$ cat src/rtl/clr_sel_ctrl.sv
// Colour-select pulse generator: synchronises and debounces four active-low keys,
// turns presses into one-hot clr_sel pulses, and optionally auto-cycles modes.
module clr_sel_ctrl #(
  parameter int unsigned DEB_CYCLES  = 500000,
  parameter int unsigned AUTO_CYCLES = 100000000,
  parameter int unsigned SYNC_STAGES = 2
) (
  input  logic       clk,
  input  logic       rst,
  input  logic [3:0] key_n,
  input  logic       auto_en,
  input  logic [1:0] ctrl_in,
  output logic [3:0] clr_sel,
  output logic [7:0] press_cnt
);

  localparam int unsigned DW = $clog2(DEB_CYCLES);
  localparam int unsigned AW = $clog2(AUTO_CYCLES);

  logic [SYNC_STAGES-1:0][3:0] sync_q, sync_d;
  logic [3:0][DW-1:0]          cnt_q, cnt_d;
  logic [3:0]                  stable_q, stable_d;
  logic [3:0]                  stable_prev_q;
  logic [3:0]                  evt_q, evt_d;
  logic [AW-1:0]               tmr_q, tmr_d;
  logic [3:0]                  clr_sel_q, clr_sel_d;
  logic [7:0]                  press_cnt_q, press_cnt_d;
  logic [3:0]                  synced;
  logic                        key_any;
  logic                        expire;

  assign synced  = sync_q[SYNC_STAGES-1];
  assign key_any = |evt_q;
  assign expire  = (tmr_q == AW'(AUTO_CYCLES - 1));

  always_comb begin
    sync_d = {sync_q[SYNC_STAGES-2:0], key_n};
  end

  // A level change is accepted only after DEB_CYCLES consecutive disagreeing cycles.
  always_comb begin
    cnt_d    = '0;
    stable_d = stable_q;
    for (int unsigned i = 0; i < 4; i++) begin
      if (synced[i] != stable_q[i]) begin
        if (cnt_q[i] == DW'(DEB_CYCLES - 1)) begin
          stable_d[i] = synced[i];
        end else begin
          cnt_d[i] = cnt_q[i] + DW'(1);
        end
      end
    end
  end

  always_comb begin
    evt_d = stable_prev_q & ~stable_q;
  end

  // Key events outrank a coincident timer expiry; the auto pulse is then dropped.
  always_comb begin
    clr_sel_d   = '0;
    press_cnt_d = press_cnt_q;
    tmr_d       = tmr_q + AW'(1);
    if (key_any || expire || !auto_en) begin
      tmr_d = '0;
    end
    if (key_any) begin
      press_cnt_d = press_cnt_q + 8'd1;
      if (evt_q[3])      clr_sel_d = 4'b1000;
      else if (evt_q[2]) clr_sel_d = 4'b0100;
      else if (evt_q[1]) clr_sel_d = 4'b0010;
      else               clr_sel_d = 4'b0001;
    end else if (expire) begin
      case (ctrl_in)
        2'b01:   clr_sel_d = 4'b0100;
        2'b00:   clr_sel_d = 4'b0010;
        2'b10:   clr_sel_d = 4'b0001;
        default: clr_sel_d = 4'b1000;
      endcase
    end
  end

  always_ff @(posedge clk) begin
    if (rst) begin
      sync_q        <= '1;
      cnt_q         <= '0;
      stable_q      <= '1;
      stable_prev_q <= '1;
      evt_q         <= '0;
      tmr_q         <= '0;
      clr_sel_q     <= '0;
      press_cnt_q   <= '0;
    end else begin
      sync_q        <= sync_d;
      cnt_q         <= cnt_d;
      stable_q      <= stable_d;
      stable_prev_q <= stable_q;
      evt_q         <= evt_d;
      tmr_q         <= tmr_d;
      clr_sel_q     <= clr_sel_d;
      press_cnt_q   <= press_cnt_d;
    end
  end

  assign clr_sel   = clr_sel_q;
  assign press_cnt = press_cnt_q;

endmodule

$ cat config.mk
export PLATFORM = asap7
export DESIGN_NAME = clr_sel_ctrl
export DESIGN_NICKNAME = d
export VERILOG_FILES = /design/src/rtl/clr_sel_ctrl.sv
export SDC_FILE = /design/constraint.sdc
export NUM_CORES = 1
export LEC_CHECK = 0
export BUFFER_PORTS_ARGS = -buffer_cell BUFx2_ASAP7_75t_R
export CORE_ASPECT_RATIO = 1.4
export CORE_MARGIN = 1
export CORE_UTILIZATION = 25
export CORNER = TC
export DETAILED_ROUTE_END_ITERATION = 10
export GPL_TIMING_DRIVEN = 0
export SYNTH_ARGS = -nofsm -noshare
export SYNTH_HDL_FRONTEND = slang
export SYNTH_SLANG_ARGS = --single-unit
export TNS_END_PERCENT = 1
$ cat constraint.sdc
# times in ps, capacitances in fF
create_clock -name clk -period 350 [get_ports clk]
set_input_delay 35 -clock clk [delete_from_list [all_inputs] [get_ports clk]]
set_output_delay 35 -clock clk [all_outputs]
set_load 1 [all_outputs]
$ cat asap7_excerpts/config.mk
# From asap7/config.mk (excerpt)
# The design's config.mk overrides what is set with ?=.
export DONT_USE_CELLS          = *x1p*_ASAP7* *xp*_ASAP7*
export DONT_USE_CELLS          += SDF* ICG*
export IO_PLACER_H             ?= M4
export IO_PLACER_V             ?= M5
export PLACE_DENSITY ?= 0.60
export MIN_ROUTING_LAYER       ?= M2
export MIN_CLK_ROUTING_LAYER   ?= M4
export MAX_ROUTING_LAYER       ?= M7
$ cat asap7_excerpts/tech.lef
# From asap7/lef/asap7_tech_1x_201209.lef (excerpt)
LAYER M1
  TYPE ROUTING ;
  DIRECTION VERTICAL ;
  PITCH 0.036 ;
  WIDTH 0.018 ;
END M1
LAYER M2
  TYPE ROUTING ;
  DIRECTION HORIZONTAL ;
  WIDTH 0.018 ;
  PITCH 0.045 0.036 ;
END M2
LAYER M3
  TYPE ROUTING ;
  DIRECTION VERTICAL ;
  PITCH 0.036 ;
  WIDTH 0.018 ;
END M3
LAYER M4
  TYPE ROUTING ;
  DIRECTION HORIZONTAL ;
  PITCH 0.048 ;
  WIDTH 0.024 ;
END M4
LAYER M5
  TYPE ROUTING ;
  DIRECTION VERTICAL ;
  PITCH 0.048 ;
  WIDTH 0.024 ;
END M5
LAYER M6
  TYPE ROUTING ;
  DIRECTION HORIZONTAL ;
  PITCH 0.064 ;
  WIDTH 0.032 ;
END M6
LAYER M7
  TYPE ROUTING ;
  DIRECTION VERTICAL ;
  PITCH 0.064 ;
  WIDTH 0.032 ;
  TYPE ROUTING ;
  DIRECTION VERTICAL ;
END M7
# From asap7/lef/asap7sc7p5t_28_R_1x_220121a.lef (excerpt)
SITE asap7sc7p5t
  CLASS CORE ;
  SIZE 0.054 BY 0.270 ;
END asap7sc7p5t
$ cat asap7_excerpts/setRC.tcl
# From asap7/setRC.tcl (excerpt)
# Resistance in kohm and capacitance in fF, per um of wire. Final timing uses extracted values instead.
set_layer_rc -layer M2 -resistance 4.62311E-02 -capacitance 1.84542E-01
set_layer_rc -layer M3 -resistance 3.63251E-02 -capacitance 1.53955E-01
set_layer_rc -layer M4 -resistance 2.03083E-02 -capacitance 1.89434E-01
set_layer_rc -layer M5 -resistance 1.93005E-02 -capacitance 1.71593E-01
set_layer_rc -layer M6 -resistance 1.18619E-02 -capacitance 1.76146E-01
set_layer_rc -layer M7 -resistance 1.25311E-02 -capacitance 1.47030E-01
set_wire_rc -signal -resistance 3.23151E-02 -capacitance 1.73323E-01
set_wire_rc -clock -resistance 5.13971E-02 -capacitance 1.44549E-01
$ cat asap7_excerpts/cells.lib
/* Excerpt of the cell library that the flow read, with its values unchanged. Cells: for some kinds
   of gate, the type with the most instances after synthesis (run 1). Some cells of the worst setup
   path after layout (run 1) are included. Delay tables are given for some arcs of that path. The
   other tables are samples, cut to their first index points. Units and nominal conditions, the same
   in each file, are given once. Everything else is left out. */
/* asap7/lib/NLDM/asap7sc7p5t_SEQ_RVT_TT_nldm_220123.lib */
library (asap7sc7p5t_SEQ_RVT_TT_nldm_220123) {
  delay_model : table_lookup;
  capacitive_load_unit (1,ff);
  leakage_power_unit : "1pW";
  time_unit : "1ps";
  voltage_unit : "1V";
  input_threshold_pct_fall : 50;
  input_threshold_pct_rise : 50;
  nom_temperature : 25;
  nom_voltage : 0.7;
  output_threshold_pct_fall : 50;
  output_threshold_pct_rise : 50;
  slew_lower_threshold_pct_fall : 10;
  slew_lower_threshold_pct_rise : 10;
  slew_upper_threshold_pct_fall : 90;
  slew_upper_threshold_pct_rise : 90;
  operating_conditions (PVT_0P7V_25C) {
    process : 1;
    temperature : 25;
    voltage : 0.7;
  }
  lu_table_template (delay_template_7x7) {
    variable_1 : input_net_transition;
    variable_2 : total_output_net_capacitance;
  }
  power_lut_template (passive_power_template_7x1) {
    variable_1 : input_transition_time;
  }
  cell (DFFHQNx1_ASAP7_75t_R) {
    area : 0.2916;
    leakage_power () {
      value : 229.737;
    }
    pin (QN) {
      direction : output;
      function : "IQN";
      timing () {
        related_pin : "CLK";
        timing_sense : non_unate;
        timing_type : rising_edge;
        cell_fall (delay_template_7x7) {
          index_1 ("5, 10, 20, 40, 80, 160, 320");
          index_2 ("0.72, 1.44, 2.88, 5.76, 11.52, 23.04, 46.08");
          values ( \
            "45.3965, 50.6291, 58.9449, 71.3712, 92.0028, 130.155, 205.035", \
            "47.1353, 52.3665, 60.6831, 73.1098, 93.7363, 131.906, 206.78", \
            "50.4067, 55.6394, 63.9543, 76.3841, 97.0178, 135.181, 210.049", \
            "56.0443, 61.2689, 69.5821, 82.014, 102.663, 140.816, 215.688", \
            "63.7522, 69.0054, 77.3232, 89.7627, 110.403, 148.556, 223.446", \
            "74.2208, 79.4393, 87.7537, 100.194, 120.85, 159.017, 233.905", \
            "88.24, 93.4425, 101.744, 114.199, 134.848, 173.039, 247.907" \
          );
        }
      }
    }
    pin (CLK) {
      direction : input;
      capacitance : 0.474736;
      internal_power () {
        when : "(!D * !QN)";
        fall_power (passive_power_template_7x1) {
          index_1 ("5, 10, 20");
          values ( \
            "0.573837, 0.570405, 0.564506" \
          );
        }
      }
    }
    pin (D) {
      direction : input;
      capacitance : 0.558822;
    }
    ff (IQN,IQNN) {
      clocked_on : "CLK";
      next_state : "!D";
    }
  }
}
/* asap7/lib/NLDM/asap7sc7p5t_SIMPLE_RVT_TT_nldm_211120.lib.gz */
library (asap7sc7p5t_SIMPLE_RVT_TT_nldm_211120) {
  lu_table_template (delay_template_7x7_x1) {
    variable_1 : input_net_transition;
    variable_2 : total_output_net_capacitance;
  }
  cell (AND3x1_ASAP7_75t_R) {
    area : 0.08748;
    leakage_power () {
      value : 100.76;
    }
    pin (Y) {
      direction : output;
      function : "(A * B * C)";
    }
    pin (A) {
      direction : input;
      capacitance : 0.589755;
    }
    pin (B) {
      direction : input;
      capacitance : 0.553015;
    }
    pin (C) {
      direction : input;
      capacitance : 0.55229;
    }
  }
  cell (NAND2x1_ASAP7_75t_R) {
    area : 0.08748;
    leakage_power () {
      value : 91.2355;
    }
    pin (Y) {
      direction : output;
      function : "(!A) + (!B)";
    }
    pin (A) {
      direction : input;
      capacitance : 0.990183;
    }
    pin (B) {
      direction : input;
      capacitance : 0.990331;
    }
  }
  cell (OR5x1_ASAP7_75t_R) {
    area : 0.11664;
    pin (Y) {
      direction : output;
      function : "(A) + (B) + (C) + (D) + (E)";
      timing () {
        related_pin : "D";
        timing_sense : positive_unate;
        timing_type : combinational;
        cell_fall (delay_template_7x7_x1) {
          index_1 ("5, 10, 20, 40, 80, 160, 320");
          index_2 ("0.72, 1.44, 2.88, 5.76, 11.52, 23.04, 46.08");
          values ( \
            "44.6908, 49.2115, 56.4954, 68.3549, 88.8618, 127.063, 201.907", \
            "45.8259, 50.3696, 57.6235, 69.4994, 90.048, 128.197, 203.048", \
            "47.8468, 52.3726, 59.6515, 71.5095, 92.0576, 130.219, 205.047", \
            "51.3961, 55.9351, 63.1926, 75.0521, 95.6129, 133.757, 208.621", \
            "56.8545, 61.5112, 68.937, 80.9289, 101.544, 139.736, 214.59", \
            "64.6444, 69.4907, 77.1637, 89.4684, 110.467, 149.096, 224.027", \
            "76.0607, 81.3462, 89.5397, 102.439, 123.923, 162.694, 238.036" \
          );
        }
      }
    }
    pin (A) {
      direction : input;
      capacitance : 0.516661;
    }
    pin (B) {
      direction : input;
      capacitance : 0.469667;
    }
    pin (C) {
      direction : input;
      capacitance : 0.468006;
    }
    pin (D) {
      direction : input;
      capacitance : 0.468636;
    }
    pin (E) {
      direction : input;
      capacitance : 0.505944;
    }
  }
}
# Cells and area after synthesis (run 1), for the excerpt's cell types
# synth_cell_usage
lib_cell	n	area_um2
DFFHQNx1	135	39.366
AND3x1	75	6.561
NAND2x1	70	6.124
OR5x1	17	1.983
types not in the excerpt (20)	290	27.702
all cells	587	81.735

# Slew, load and delay along the final worst setup path (run 1)
# With extracted wires. A load is pins plus wire; the timer also models wire resistance, so a delay can differ from the table's value at that load.
# layout_path_start
kind	reg-to-reg
launch_clock_arrival_ps	81.9
# layout_arcs
lib_cell	pins	edge_in_out	wire_delay_in_ps	input_transition_ps	load_fF	arc_delay_ps	t_out_ps
DFFHQNx1	CLK->QN	rise->fall	0.0	13.7	4.10	66.9	148.8
OR5x1	A->Y	fall->fall	0.4	44.5	1.24	49.2	198.5
BUFx6f	A->Y	fall->fall	0.1	20.2	7.46	23.9	222.5
OR5x1	D->Y	fall->fall	0.9	14.8	5.32	68.2	291.6
OR5x1	E->Y	fall->fall	0.8	50.3	1.65	58.5	350.9
XOR2x2	B->Y	fall->rise	0.1	23.5	1.02	37.6	388.6
AND2x4	B->Y	rise->rise	0.0	10.7	0.70	17.7	406.4
# layout_capture
t_arrival_ps	406.4
required_ps	419.0
path_slack_ps	12.6

==> summary.md, run 1 <==
| Metric | Value |
|---|---|
| Outcome | `finished, final reports clean` |
| Critical setup path kind | `register to register` |
| Period utilization | `96.4%` |
| Starting Density | `25.5%` |
| Slew Limit Fails | `0` |
| Non-Filler Instances | `808` |
| Num CTS Buffers | `17` |
| Required time worst endpoint | `419 ps` |
| RSZ-0062 raised after global routing | `no` |
| Sequential area share after synthesis | `48.2%` |
| Critical Path AT | `406 ps` |
| First-pass GRT wire length | `2.09 mm` |
| Cell Area, Synth | `81.7 um^2` |
| Syn avg cell area | `0.139 um^2` |
| Fill cells | `1416` |
| Startpoint types | `register` |
| CTS clk-pin slew, worst paths | `15 ps` |
| Via density | `6.03` |
| Yosys cell types | `24` |
| Placed insts | `763` |
| Clock Path Buffers | `2` |
| Initial DRC count | `62` |
| R2R setup slack | `13 ps` |
| # resized after CTS | `0` |
| 1st-pass router iterations | `3` |
| Area Overhead vs Synth | `14.8%` |
| I/O pins | `21` |
| Die ar. | `404 um^2` |
| Via count | `4869` |
| Setup bufs post-CTS | `0` |
| Setup TNS | `0 ps` |
| Nets | `648` |
| Post-Syn Instances | `587` |
| Wire per inst | `1.49 um` |
| Area share of the largest cell type after synthesis | `48.2%` |
| Worst min path class | `input pin to register` |
| Horiz. Die Dim | `17.3 um` |
| Cell Pwr Density | `9940 mW/mm^2` |
| Max transition margin | `78.9%` |
| Fraction of layout cells with a size suffix above 1 | `28.8%` |
| # port buffers | `20` |
| H-tree depth | `4` |
| Area of the core | `321 um^2` |
| CP Max Fanout | `9` |
| Skew-Pair Late Insertion Delay | `83 ps` |
| All-Layer GR Usage | `3.78%` |
| Pleak | `0.0862 uW` |
| Final antenna-violating net count | `0` |
| Die Height | `23.4 um` |
| RePlAce Congestion | `0.510` |
| Post-synth top area cell | `DFFHQNx1` |
| Worst-margin pin slew | `67.7 ps` |
| Synth area leaders | `DFFHQNx1 48%, AND3x1 8.0%, NAND2x1 7.5%` |
| # hold bufs at CTS | `13` |
| Yosys Warn Count | `1` |
| CTS tree | `done` |
| Largest net degree at the start of global routing | `17` |
| Hold Vio Cnt, Final | `0` |
| Max_cap viols | `0` |
| Row count | `78` |
| DRC | `0` |
| Vias in the first global route | `4873` |
| Clk root buf | `BUFx4` |
| Min Tclk post-route | `337 ps` |
| Final setup fails | `0` |
| CTS Sinks | `135` |
| Grt ovf | `0` |
| Total wire length | `1.20 mm` |
| Max VDD drop | `2.83 mV` |
| Fmax | `2960 MHz` |
| Ant. Diodes | `0` |
| Element type at the critical path end | `register` |
| Post-DP HPWL | `882 um` |
| Worst Clk Skew | `5.31 ps` |
| Yosys reg bits | `135` |
| Post-Synthesis Net Count | `596` |
cell usage in the layout (no fill, tap or decap), types with 3 or more instances in the layout:
| cell type | instances |
|---|---|
| NAND2x1 | 70 |
| AND3x1 | 75 |
| INVx1 | 42 |
| OR2x2 | 30 |
| BUFx2 | 47 |
| BUFx4f | 3 |
| OR3x1 | 42 |
| OR4x1 | 24 |
| OAI21x1 | 27 |
| AND2x2 | 25 |
| XOR2x2 | 19 |
| AO21x1 | 6 |
| NOR2x1 | 12 |
| AND2x4 | 4 |
| DFFHQNx1 | 135 |
| XNOR2x2 | 11 |
| OA211x2 | 6 |
| INVx3 | 5 |
| OR5x1 | 17 |
| AND4x1 | 11 |
| OA21x2 | 5 |
| BUFx10 | 20 |
| AND3x2 | 8 |
path summary, 6_finish.rpt:
kind | startpoint | cells after the start | end
max | cnt_q[57] | 6 | cnt_q[75]
min | key_n[3] | 4 | sync_d[7]
max reg2reg | cnt_q[57] | 6 | cnt_q[75]
min reg2reg | sync_d[4] | 1 | synced[0]
metal layers:
metal | global-route usage [%] | wire length [um]
M2 | 8.19 | 519
M7 | 0 | 0
M4 | 1.31 | 40
M5 | 1.09 | 19
M3 | 7.79 | 624
M6 | 0 | 0
logic make-up (layout without fill, tap and decap cells):
logic type	Yosys count	in the layout	share of synthesized area [%]
AOI/OAI and AO/OA	44	44	5.98
xor gates and xnor gates	30	30	5.89
buffers and inverters	57	122	3.80
DFF	135	135	48.2
and+or+nand+nor	321	321	36.2
worst max-delay path, cell delays in order (launching register included):
cell and delay [ps]:
DFFHQNx1 67, OR5x1 49, BUFx6f 24, OR5x1 68, OR5x1 58, XOR2x2 38
AND2x4 18
registers in the layout (all words and copies together) (netlist names):
signal         count
press_cnt          8
stable_prev_q      4
tmr_q             27
stable_q           4
cnt_q             76
synced             4
clr_sel            4
sync_d             4
evt_q              4
synthesized netlist by cell type:
cell type / count
XOR2x2: 19
INVx1: 42
NOR2x1: 12
OAI21x1: 27
OR4x1: 24
OA21x2: 5
NOR3x1: 1
AND3x2: 8
OR3x1: 42
DFFHQNx1: 135
AND2x2: 25
BUFx6f: 2
BUFx3: 2
OR5x1: 17
AO21x1: 6
NAND2x1: 70
BUFx2: 11
AND5x1: 2
AND2x4: 4
OR2x2: 30
OA211x2: 6
AND3x1: 75
AND4x1: 11
XNOR2x2: 11
per-stage QoR:
stage                     utilization [%]  area, um^2  power, uW  hold WS, ps  setup WS, ps
after floorplan                         -        81.7        487         43.0          28.5
after global placement               27.4        87.7        491         45.9          15.6
after detailed placement             27.4        87.7        491         46.1          15.9
after CTS                            29.3        93.8        940         6.13          12.6
after global routing                 29.3        93.8        956         2.73          4.87
final                                29.3        93.8        932         8.20          12.6
cell type report:
cell class	count	area, um^2	area share, %
sequential	135	39.4	42.0
multi-input combinational	395	39.3	41.9
clock buffer	27	4.75	5.07
tap	156	4.55	4.85
timing repair buffer	33	2.41	2.56
inverter	42	1.84	1.96
buffer	15	1.27	1.35
clock inverter	5	0.365	0.389
power breakdown:
group | internal, uW | switching [uW]
registers | 461 | 1.92
clock network | 276 | 177
logic | 8.10 | 8.62
total | 745 | 188
No activity file was read; power rests on OpenSTA's default activity.
==> run 2, diff against run 1 <==
Settings changed: REMOVE_ABC_BUFFERS from default to 1.
==> run 2 against run 1 <==
Net effect: flip-flop and latch count is the same; hold slack gained 1.7 ps; clock skew is essentially flat; sequential power is essentially flat; worst setup slack gained 9.4 ps; total power grew 9.8%; largest cell class unchanged.
==> summary.md, run 2 (synthesis results as in run 1) <==
| Metric | Value |
|---|---|
| Outcome | `finished, final reports clean` |
| Min Tclk post-route | `328 ps (-9.44 ps)` |
| Vias in the first global route | `4696 (-3.6%)` |
| Reg area | `39.4 um^2 (unchanged)` |
| Area after DPL | `86.5 um^2 (-1.4%)` |
| Initial DRC count | `129 (+110%)` |
| Area of the multi-input gates | `39.3 um^2 (+0.19%)` |
| Area Overhead vs Synth | `15.4%` |
| Cell Pwr Density | `10900 mW/mm^2 (+9.2%)` |
| Grt ovf | `0 (unchanged)` |
| WHS Endpoint | `stable_q[1]` |
| Area of the core | `321 um^2 (unchanged)` |
| RSZ-0062 raised after global routing | `no` |
| Largest net degree at the start of global routing | `26 (+9)` |
| Die Height | `23.4 um (unchanged)` |
| Worst-margin pin slew | `190 ps (+123 ps)` |
| Skew-Pair Late Insertion Delay | `83 ps (about the same)` |
| Die ar. | `404 um^2 (unchanged)` |
| I/O pins | `21 (unchanged)` |
| Period utilization | `93.7% (-2.7 points)` |
| Levels on crit path | `5 (-1)` |
| Worst path cell trace | `OR5x1, OR4x1, OR4x1, XOR2x2, AND2x2` |
| CTS clk-pin slew, worst paths | `15 ps (about the same)` |
| Commonest non-fill, non-tap cell in the layout | `DFFHQNx1` |
| DRC | `0 (unchanged)` |
| Largest register FFs | `76 (unchanged)` |
| Total wire length | `1.16 mm (-3.2%)` |
| CP peak stage delay | `73 ps (+5 ps)` |
| R2R setup slack | `22 ps (+9 ps)` |
| Pleak | `0.0870 uW (+0.96%)` |
| Startpoint types | `register` |
| Final worst setup slack | `22.0 ps (+9.44 ps)` |
| Final setup fails | `0 (unchanged)` |
| Horiz. Die Dim | `17.3 um (unchanged)` |
| Crit path max-delay cell type | `OR5x1` |
| CP delay by family, top | `simple AND/OR/NAND/NOR gates` |
| RePlAce Congestion | `0.510 (about the same)` |
| CTS Sinks | `135 (unchanged)` |
| HP Start | `rst` |
| RR Endpoint | `cnt_q[16]` |
| Nets | `640 (-1.2%)` |
| Final antenna-violating net count | `0 (unchanged)` |
| Biggest register | `cnt_q` |
| Slew Limit Fails | `0 (unchanged)` |
| Cell repeated most along the worst path | `OR4x1` |
| All-Layer GR Usage | `3.63% (-0.15 points)` |
| CP Max Fanout | `9 (unchanged)` |
| Worst Hold Depth | `3 (-1)` |
| CTS tree | `done` |
| Clock Path Buffers | `2 (unchanged)` |
| Via density | `5.96 (-1.1%)` |
| Clk root buf | `BUFx4` |
| Starting Density | `25.5% (unchanged)` |
| Worst Clk Skew | `5.30 ps (-0.00999 ps)` |
| Worst setup path startpoint | `cnt_q[0]` |
| Hold Vio Cnt, Final | `0 (unchanged)` |
| Fraction of layout cells with a size suffix above 1 | `28.3% (-0.57 points)` |
| Critical Path AT | `396 ps (-10 ps)` |
| Max VDD drop | `3.03 mV (+7.4%)` |
| Post-DP HPWL | `802 um (-9.1%)` |
| Element type at the critical path end | `register` |
| Fill cells | `1360 (-4.0%)` |
| Fmax | `3050 MHz (+2.9%)` |
| Ant. Diodes | `0 (unchanged)` |
| Required time worst endpoint | `418 ps (about the same)` |
| Worst r2r path cells | `5 (-1)` |
| H-tree depth | `4 (unchanged)` |
| Max_cap viols | `0 (unchanged)` |
| Via count | `4766 (-2.1%)` |
| Most frequent cells in the layout | `135 x DFFHQNx1, 75 x AND3x1, 70 x NAND2x1` |
| Fin area | `94.3 um^2 (+0.58%)` |
| Reg2Reg Launch Point | `cnt_q[0]` |
| First-pass GRT wire length | `2.00 mm (-4.1%)` |
| 1st-pass router iterations | `3 (unchanged)` |
| Wire per inst | `1.46 um (-2.3%)` |
| Critical path buffers and inverters | `0 (-1)` |
| Worst min path class | `input pin to register` |
| # port buffers | `20 (unchanged)` |
| Row count | `78 (unchanged)` |
| Critical setup path kind | `register to register` |
| Max transition margin | `40.5% (-38 points)` |
| Num CTS Buffers | `17 (unchanged)` |
| Place WS | `-0.108 ps (-16.0 ps)` |
## run 2: tightest hold or removal path: cells and delay by family
kind / cells / cell delay [ps]
buffers and inverters: 2 / 45
AO/OA/AOI/OAI: 1 / 24
## run 2: worst max path at each step
stage	to	slack [ps]
2_1_floorplan	cnt_q[75]	22
5_1_grt	cnt_q[16]	10
6_report	cnt_q[16]	22
3_5_place_dp	tmr_q[16]	-0.1
3_3_place_gp	tmr_q[16]	-0.7
4_1_cts	cnt_q[75]	2
## run 2: cell type report
class / count / area share, %
Clock buffer: 27 / 6.24
Multi-Input combinational cell: 395 / 41.7
Clock inverter: 5 / 0.448
Timing Repair Buffer: 40 / 3.12
Inverter: 42 / 1.95
Tap cell: 156 / 4.82
Sequential cell: 135 / 41.7
## run 2: timing repair
item / 4_1_cts / 5_1_grt
resized for setup: 1 / 1
pin swaps: 0 / 1
setup buffers: 0 / 2
endpoints found under the setup margin: 6 / 1
hold buffers: 18 / 0
endpoints found under the hold margin: 15 / 0
## run 2: report_power, final
| part | leakage (uW) | total (uW) | internal (uW) | switching [uW] |
|---|---|---|---|---|
| logic | 0.0481 | 16.1 | 7.63 | 8.37 |
| registers | 0.0295 | 462 | 460 | 1.90 |
| clock network | 0.00940 | 545 | 359 | 187 |
## run 2: metrics by stage
stage	util (%)	std cells	setup TNS, ps	hold slack, ps	power, uW
2_1_floorplan	-	572	0	40.7	485
3_3_place_gp	27.0	748	-2.05	46.1	489
3_5_place_dp	27.0	748	-0.165	46.0	489
4_1_cts	29.4	798	0	7.63	1030
5_1_grt	29.4	800	0	6.81	1050
6_report	29.4	800	0	9.85	1020
## run 2: layer usage
metal	wire, um	up-vias	GRT usage (%)
M7	0	-	0
M6	0	0	0
M5	22	0	1.07
M4	49	25	1.32
M3	587	94	7.47
M2	505	2541	7.78
M1	-	2106	-
